===== src/rtl/led_code_pkg.sv =====
// Shared types and helpers for the status-LED blink-code sequencer.
// Contents: the sequencer state enum and a width helper for the phase counter.
package led_code_pkg;

    typedef enum logic [1:0] {
        IDLE = 2'd0,
        ON   = 2'd1,
        OFF  = 2'd2,
        GAP  = 2'd3
    } led_state_t;

    // Bits needed to hold 0..max(on, off, gap) ticks.
    function automatic int phase_width(input int on_t, input int off_t, input int gap_t);
        int m;
        m = on_t;
        if (off_t > m) m = off_t;
        if (gap_t > m) m = gap_t;
        return (m < 1) ? 1 : $clog2(m + 1);
    endfunction

endpackage


===== src/rtl/led_blink_code_tick_div.sv =====
// tick_div: free-running prescaler producing a one-cycle tick every CLK_DIV
// clocks. Shared by the slow-rate LED and debounce logic.
// Ports:
//   clk  - system clock
//   rst  - synchronous active-high reset
//   clr  - synchronous clear; restarts the tick grid from zero
//   tick - high in the cycle where the count sits at CLK_DIV-1
module tick_div #(
    parameter int CLK_DIV = 12_500_000
) (
    input  logic clk,
    input  logic rst,
    input  logic clr,
    output logic tick
);

    localparam int CNT_W = (CLK_DIV > 1) ? $clog2(CLK_DIV) : 1;
    localparam logic [CNT_W-1:0] LAST = CNT_W'(CLK_DIV - 1);

    logic [CNT_W-1:0] cnt;

    always_ff @(posedge clk) begin
        if (rst || clr) begin
            cnt <= '0;
        end else if (cnt == LAST) begin
            cnt <= '0;
        end else begin
            cnt <= cnt + 1'b1;
        end
    end

    assign tick = (cnt == LAST);

endmodule


===== src/rtl/led_blink_code.sv =====
// led_blink_code: repeats a status code on one LED as n pulses followed by
// a dark gap. Codes arrive over valid/ready into a one-deep pending slot and
// only take effect at a pattern boundary (IDLE or end of GAP).
// Ports:
//   clk          - system clock
//   rst          - synchronous active-high reset
//   code_in      - status code (pulse count); 0 means LED off
//   code_valid   - code_in is offered
//   code_ready   - pending slot empty (combinational)
//   led          - registered LED drive
//   pattern_done - one-cycle pulse at the end of each GAP
//
// state | meaning
// IDLE  | LED dark, waiting for a nonzero code
// ON    | LED lit for ON_TICKS ticks
// OFF   | LED dark for OFF_TICKS ticks between pulses
// GAP   | LED dark for GAP_TICKS ticks after the last pulse
module led_blink_code
    import led_code_pkg::*;
#(
    parameter int CLK_DIV    = 12_500_000,
    parameter int ON_TICKS   = 2,
    parameter int OFF_TICKS  = 2,
    parameter int GAP_TICKS  = 8,
    parameter int CODE_WIDTH = 4
) (
    input  logic                  clk,
    input  logic                  rst,
    input  logic [CODE_WIDTH-1:0] code_in,
    input  logic                  code_valid,
    output logic                  code_ready,
    output logic                  led,
    output logic                  pattern_done
);

    localparam int PH_W = phase_width(ON_TICKS, OFF_TICKS, GAP_TICKS);
    localparam logic [PH_W-1:0] ON_LAST  = PH_W'(ON_TICKS - 1);
    localparam logic [PH_W-1:0] OFF_LAST = PH_W'(OFF_TICKS - 1);
    localparam logic [PH_W-1:0] GAP_LAST = PH_W'(GAP_TICKS - 1);
    localparam logic [CODE_WIDTH-1:0] ONE = CODE_WIDTH'(1);

    led_state_t            state, state_nx;
    logic [CODE_WIDTH-1:0] pending, pending_nx;
    logic                  pending_valid, pending_valid_nx;
    logic [CODE_WIDTH-1:0] active_code, active_code_nx;
    logic [CODE_WIDTH-1:0] pulses_left, pulses_left_nx;
    logic [PH_W-1:0]       phase_cnt, phase_cnt_nx;
    logic                  done_nx;
    logic                  tick;
    logic                  tick_clr;

    assign code_ready = !pending_valid && !rst;

    tick_div #(
        .CLK_DIV(CLK_DIV)
    ) u_tick_div (
        .clk (clk),
        .rst (rst),
        .clr (tick_clr),
        .tick(tick)
    );

    always_ff @(posedge clk) begin
        if (rst) begin
            state         <= IDLE;
            pending       <= '0;
            pending_valid <= 1'b0;
            active_code   <= '0;
            pulses_left   <= '0;
            phase_cnt     <= '0;
            led           <= 1'b0;
            pattern_done  <= 1'b0;
        end else begin
            state         <= state_nx;
            pending       <= pending_nx;
            pending_valid <= pending_valid_nx;
            active_code   <= active_code_nx;
            pulses_left   <= pulses_left_nx;
            phase_cnt     <= phase_cnt_nx;
            led           <= (state_nx == ON);
            pattern_done  <= done_nx;
        end
    end

    always_comb begin
        state_nx         = state;
        pending_nx       = pending;
        pending_valid_nx = pending_valid;
        active_code_nx   = active_code;
        pulses_left_nx   = pulses_left;
        phase_cnt_nx     = phase_cnt;
        done_nx          = 1'b0;
        tick_clr         = 1'b0;

        // Accept and consume never coincide: accept needs the slot empty,
        // consume needs it full.
        if (code_valid && code_ready) begin
            pending_nx       = code_in;
            pending_valid_nx = 1'b1;
        end

        unique case (state)
            IDLE: begin
                if (pending_valid) begin
                    pending_valid_nx = 1'b0;
                    active_code_nx   = pending;
                    if (pending != '0) begin
                        state_nx       = ON;
                        pulses_left_nx = pending;
                        phase_cnt_nx   = '0;
                        tick_clr       = 1'b1;
                    end
                end
            end
            ON: begin
                if (tick) begin
                    if (phase_cnt == ON_LAST) begin
                        state_nx     = OFF;
                        phase_cnt_nx = '0;
                    end else begin
                        phase_cnt_nx = phase_cnt + 1'b1;
                    end
                end
            end
            OFF: begin
                if (tick) begin
                    if (phase_cnt == OFF_LAST) begin
                        phase_cnt_nx = '0;
                        if (pulses_left == ONE) begin
                            state_nx = GAP;
                        end else begin
                            pulses_left_nx = pulses_left - 1'b1;
                            state_nx       = ON;
                        end
                    end else begin
                        phase_cnt_nx = phase_cnt + 1'b1;
                    end
                end
            end
            GAP: begin
                if (tick) begin
                    if (phase_cnt == GAP_LAST) begin
                        // Prescaler keeps running here so repeats stay on the tick grid.
                        done_nx      = 1'b1;
                        phase_cnt_nx = '0;
                        if (pending_valid) begin
                            pending_valid_nx = 1'b0;
                            active_code_nx   = pending;
                            if (pending == '0) begin
                                state_nx = IDLE;
                            end else begin
                                state_nx       = ON;
                                pulses_left_nx = pending;
                            end
                        end else begin
                            state_nx       = ON;
                            pulses_left_nx = active_code;
                        end
                    end else begin
                        phase_cnt_nx = phase_cnt + 1'b1;
                    end
                end
            end
            default: begin
                state_nx = IDLE;
            end
        endcase
    end

endmodule

===== config.mk =====
export PLATFORM = asap7
export DESIGN_NAME = led_blink_code
export DESIGN_NICKNAME = d
export VERILOG_FILES = /design/src/rtl/led_code_pkg.sv /design/src/rtl/led_blink_code_tick_div.sv /design/src/rtl/led_blink_code.sv
export SDC_FILE = /design/constraint.sdc
export NUM_CORES = 1
export LEC_CHECK = 0
export BUFFER_PORTS_ARGS = -buffer_cell BUFx2_ASAP7_75t_R
export CAP_MARGIN = 20
export CORE_ASPECT_RATIO = 0.5
export CORE_MARGIN = 1.5
export CORE_UTILIZATION = 50
export CORNER = BC
export CTS_CLUSTER_DIAMETER = 50
export DETAILED_ROUTE_END_ITERATION = 6
export PLACE_DENSITY = 0.69
export SYNTH_ARGS = -nofsm -noshare
export SYNTH_HDL_FRONTEND = slang
export SYNTH_SLANG_ARGS = --single-unit

===== constraint.sdc =====
# times in ps, capacitances in fF
create_clock -name clk -period 375 [get_ports clk]
set_clock_uncertainty 20 [all_clocks]
set_input_delay 75 -clock clk [delete_from_list [all_inputs] [get_ports clk]]
set_output_delay 75 -clock clk [all_outputs]
set_load 10 [all_outputs]

; ---- Word level (Yosys, flattened, before mapping)
; Index checks and enable logic that the tools add are counted.
[op_classes]
multipliers = 0
n_addsub = 3
n_eq_ne = 17
order_cmp = 0
div_mod_pow = 0
bitwise = 2
n_reduce_logical = 16
shifts = 0
muxes = 42
[op_table]
columns = operator, n
row1 = $mux W4, 18
row2 = $add A24 B1 Y24 const B, 1
row3 = $eq A24 B24 Y1 const B, 1
row4 = $pmux W4 S3, 2
row5 = $mux W2, 10
row6 = $ne A2 B2 Y1 const B, 7
row7 = $mux W1, 9
row8 = $reduce_and A9 Y1, 1
row9 = $eq A4 B1 Y1 const B, 2
row10 = $pmux W2 S4, 1
row11 = $pmux W4 S2, 1
row12 = $add A4 B1 Y4 const B, 1
row13 = $eq A2 B1 Y1 const B, 2
row14 = $eq A2 B2 Y1 const B, 2
row15 = $eq A4 B3 Y1 const B, 1
row16 = $logic_not A4 Y1, 1
row17 = $reduce_and A4 Y1, 1
row18 = $reduce_bool A4 Y1, 1
row19 = $reduce_or A2 Y1, 2
row20 = $sub A4 B1 Y4 const B, 1
row21 = $ne A3 B3 Y1 const B, 1
row22 = $reduce_and A3 Y1, 1
row23 = $reduce_bool A3 Y1, 1
row24 = $reduce_or A3 Y1, 1
row25 = 8 further kinds, 11
[totals]
in_bits = 7
memories = 0
register_bits = 45
elab_cells = 89
latch_bits = 0
out_inout_bits = 3
ramBits = 0
mem_bits_ro = 0

; ---- Longest topological paths before layout
[depth]
depth_word = 8
mapped_depth = 8
depth_no_buf = 6

; ---- Cells and area by module
; From an unflattened synthesis, not the netlist that was laid out.
[hier_totals]
hier_cells = 263
hier_area_um2 = 34.773
[modules_own_cells]
columns = module, seq_area_each_um2, area_each_um2, cells_each, n_inst
row1 = led_blink_code, 6.124, 18.327, 148, 1
row2 = tick_div, 6.998, 16.446, 115, 1

; ---- Worst setup path after synthesis
; Ideal clock, no wire load.
[synth_path]
path_type = register to register
start = reg u_tick_div.cnt[0]
end = reg u_tick_div.cnt[22]
period_less_slack_ps = 284.6
t_arrival_ps = 249.4
path_stages_with_launch = 8
setup_time_ps = 15.2
setup_slack_ps = 90.4
cell_sequence = DFFHQNx1 OR5x1 OR4x1 BUFx6f OR5x2 OR4x1 OAI21x1 AND3x2
[synth_via]
elab_chain_cells = 2
elab_cells_between_ends = 3
cone_classes = add/sub: 1 / eq/ne: 1 / reduce/logical: 1
[synth_rtl]
columns = element, line_no
row1 = start: declaration, led_blink_code_tick_div.sv:20  ; logic [CNT_W-1:0] cnt;
row2 = start signal: assignment, led_blink_code_tick_div.sv:28  ; cnt <= cnt + 1'b1;
row3 = branches (longest 2 deep; another with $add A24 B1 Y24), --
; Parallel ways; which one is timed is not known.
; A chain may end at the register's enable or synchronous reset.

; ---- Final worst setup path
; Same ends and word-level chain as after synthesis.

==> results.yml <==
yosys:
  synthesis.area_um2: 32.85
  synthSimpleGateAreaFrac_pct: 33.95
  ys_seq_area_share_pct: 39.95
  synthDistinctLibCells: 31
  postSynthCellCount: 252
  synthXorXnorAreaFrac_pct: 3.462
  yosys.area.top_type: "DFFHQNx1"
  ys.warnings.count: 1
  synth_adder_area_share_pct: 0
  synth_top_area_share_pct: 39.95
  synth.net_count: 259
  post_synth_main_area_contributors: "DFFHQNx1 (40%), AND3x1 (7.5%), NAND2x1 (6.7%), NOR2x1 (5.1%), OA211x2 (3.6%)"
  synthFlopType: "DFFHQNx1"
  synth_compound_area_share_pct: 17.80
  synth_comb_area_leader: "simple AND/OR/NAND/NOR gates"
  async_flop_share_pct: 0
  ys_ff_latch: 45
  syn_area_per_cell_um2: 0.1304
global_routing:
  grtUsagem3_pct: 10.23
  grt_pass1_wl_um: 881
  grt.total_usage_pct: 5.261
  grt_pass1_vias: 2058
  grtUsagem2_pct: 11.69
  busiest_layer: "M2"
  use_m4_pct: 2.047
  grt.overflow.total: 0
  grt_max_degree: 19
detailed_routing:
  drt_iter0_markers: 47
  wl_per_cell_um: 1.712
  postRouteAntennaNets: 0
  m2_length_um: 227
  dr.pass1.iters: 3
  wl_um: 512
  dr_wl_m3_um: 245
  dr_wl_m4_um: 24
  vias_per_cell: 7.181
  route.detailed.drc: 0
  via_count: 2147
job:
  cap_viol_max_count: 0
clock_network:
  cts_resized: 0
  cts_tree: "done"
  clk_latency_ps: 43
  cts_max_path_buffers: 2
  cts_setup_buffers: 0
  clk_pin_slew_ps: 19
  cts_max_level: 2
  ctsHoldBuffers: 0
  numClockSinks: 45
  cts_buffers: 5
  cts_root_buffer: "BUFx4"
critical_path:
  crit_path_max_fanout: 8
  end_kind: "flip-flop"
  crit_top_cell: "OR4x1"
  path_delay_family: "simple AND/OR/NAND/NOR gates"
  crit_slowest_cell: "DFFHQNx1"
  critPathKind: "flip-flop to flip-flop"
  r2r_setup_slack_ps: 82
  cp.required_ps: 393
  max_stage_delay_ps: 53
  path_buf_inv: 0
  cp-start-kind: "flip-flop"
  cp.arrival_ps: 311
  path_cells: "OR5x1, OR4x1, OR5x2, OR4x1, OAI21x1, AND3x2"
die:
  die_w_um: 14.46
  fp.dieH_um: 8.731
  ioPinCount: 10
  core_area_um2: 61.82
  num_rows: 20
  initial_utilization_pct: 53.14
  die_area_um2: 126.3
timing:
  finalHoldViolCount: 0
  rsz0062_at_grt: "no"
  setup_viol: 0
  relSlewSlack_pct: 73.37
  period_share_pct: 78.15
  drv_slew: 0
  tightest_slew_ps: 85.20
  tns_ps: 0
  period_minus_slack_ps: 293.1
  fmax_mhz: 3412
power_and_ir_drop:
  p_leak_nw: 20.91
  power_uw: 540.3
  power_density_mw_per_mm2: 15430
  ir_drop_uv: 3849
hold_path:
  hp-class: "flip-flop to flip-flop"
finish:
  drive_gt1_share_pct: 23.17
  nNetsFinal: 266
  n_antenna_cell: 0
  area_delta_synth_final_pct: 6.613
  post-route-util_pct: 56.65
placement:
  gp_congestion: 0.5036
  io_buffers: 9
  dp_hpwl_um: 383.8
run_status:
  outcome: "completed"
-- metrics by stage --
stage	instances	instance area, µm²	hold WS, ps	worst slack (ps)
2_1_floorplan	252	32.85	14.42	90.43
3_3_place_gp	292	33.96	16.39	81.33
3_5_place_dp	292	33.96	16.10	78.44
4_1_cts	299	35.02	16.62	82.74
5_1_grt	299	35.02	18.17	76.10
6_report	299	35.02	16.50	81.93
-- final timing paths --
check                     from                 end  cells past startpoint
min reg2reg     active_code[2]      active_code[2]                      1
min             active_code[2]      active_code[2]                      1
max reg2reg  u_tick_div.cnt[0]  u_tick_div.cnt[22]                      6
max          u_tick_div.cnt[0]  u_tick_div.cnt[22]                      6
-- state kept, by name (all words and copies together) (netlist names) --
register,cells
pulses_left,4
pattern_done,1
pending_valid,1
phase_cnt,4
u_tick_div.cnt,24
state,2
led,1
pending,4
active_code,4
-- routing by layer --
metal	vias up	share of wire [%]
M2	1179	44
M6	0	0
M3	53	48
M5	0	2.7
M1	898	-
M7	-	0
M4	17	4.7
-- synth_stat cells (all sizes together) (2+ instances only) --
cell type,number
OA222,2
AND2,7
BUF,10
NOR2,19
AND4,7
INV,18
OR3,11
AOI211,2
OA21,7
NOR3,3
AND5,2
OR4,7
OR2,9
NAND2,25
DFFHQN,45
AOI21,5
OAI21,8
XOR2,4
OR5,2
XNOR2,3
OA211,10
AND3,29
AO21,13
-- cell usage in the layout (no fill, tap or decap), types with 2 or more instances in the layout --
cell      count
AO21x1       13
OA21x2        7
AND2x2        7
OR4x1         7
BUFx4         5
AND4x1        7
BUFx2         9
OR2x2         9
NAND2x1      25
NOR3x1        3
AOI21x1       5
AND3x1       28
AOI211x1      2
OAI21x1       8
INVx1        18
OA211x2      10
AND5x1        2
XOR2x2        4
OA222x2       2
XNOR2x2       2
OR3x1        11
DFFHQNx1     45
NOR2x1       19
-- power by group --
part | total [mW] | internal, mW | switching [mW]
clock network | 0.134 | 0.0739 | 0.0601
registers | 0.235 | 0.211 | 0.0241
logic | 0.171 | 0.0764 | 0.0944
-- logic make-up (layout without fill, tap and decap cells) --
family	Yosys count	count (layout)
xor+xnor	7	7
buf+inv	28	35
simple gates	121	121
compound gates	51	51
flops	45	45
-- final cells by class --
| type | instances | area [µm²] |
|---|---|---|
| fillers | 349 | 26.80 |
| multi-input cells | 179 | 18.14 |
| flip-flops and latches | 45 | 13.12 |
| well taps | 40 | 1.166 |
| clock buffers | 7 | 1.064 |
| inverters | 18 | 0.7873 |
| repair buffers | 10 | 0.7436 |
Power figures use the tool's default switching activity.
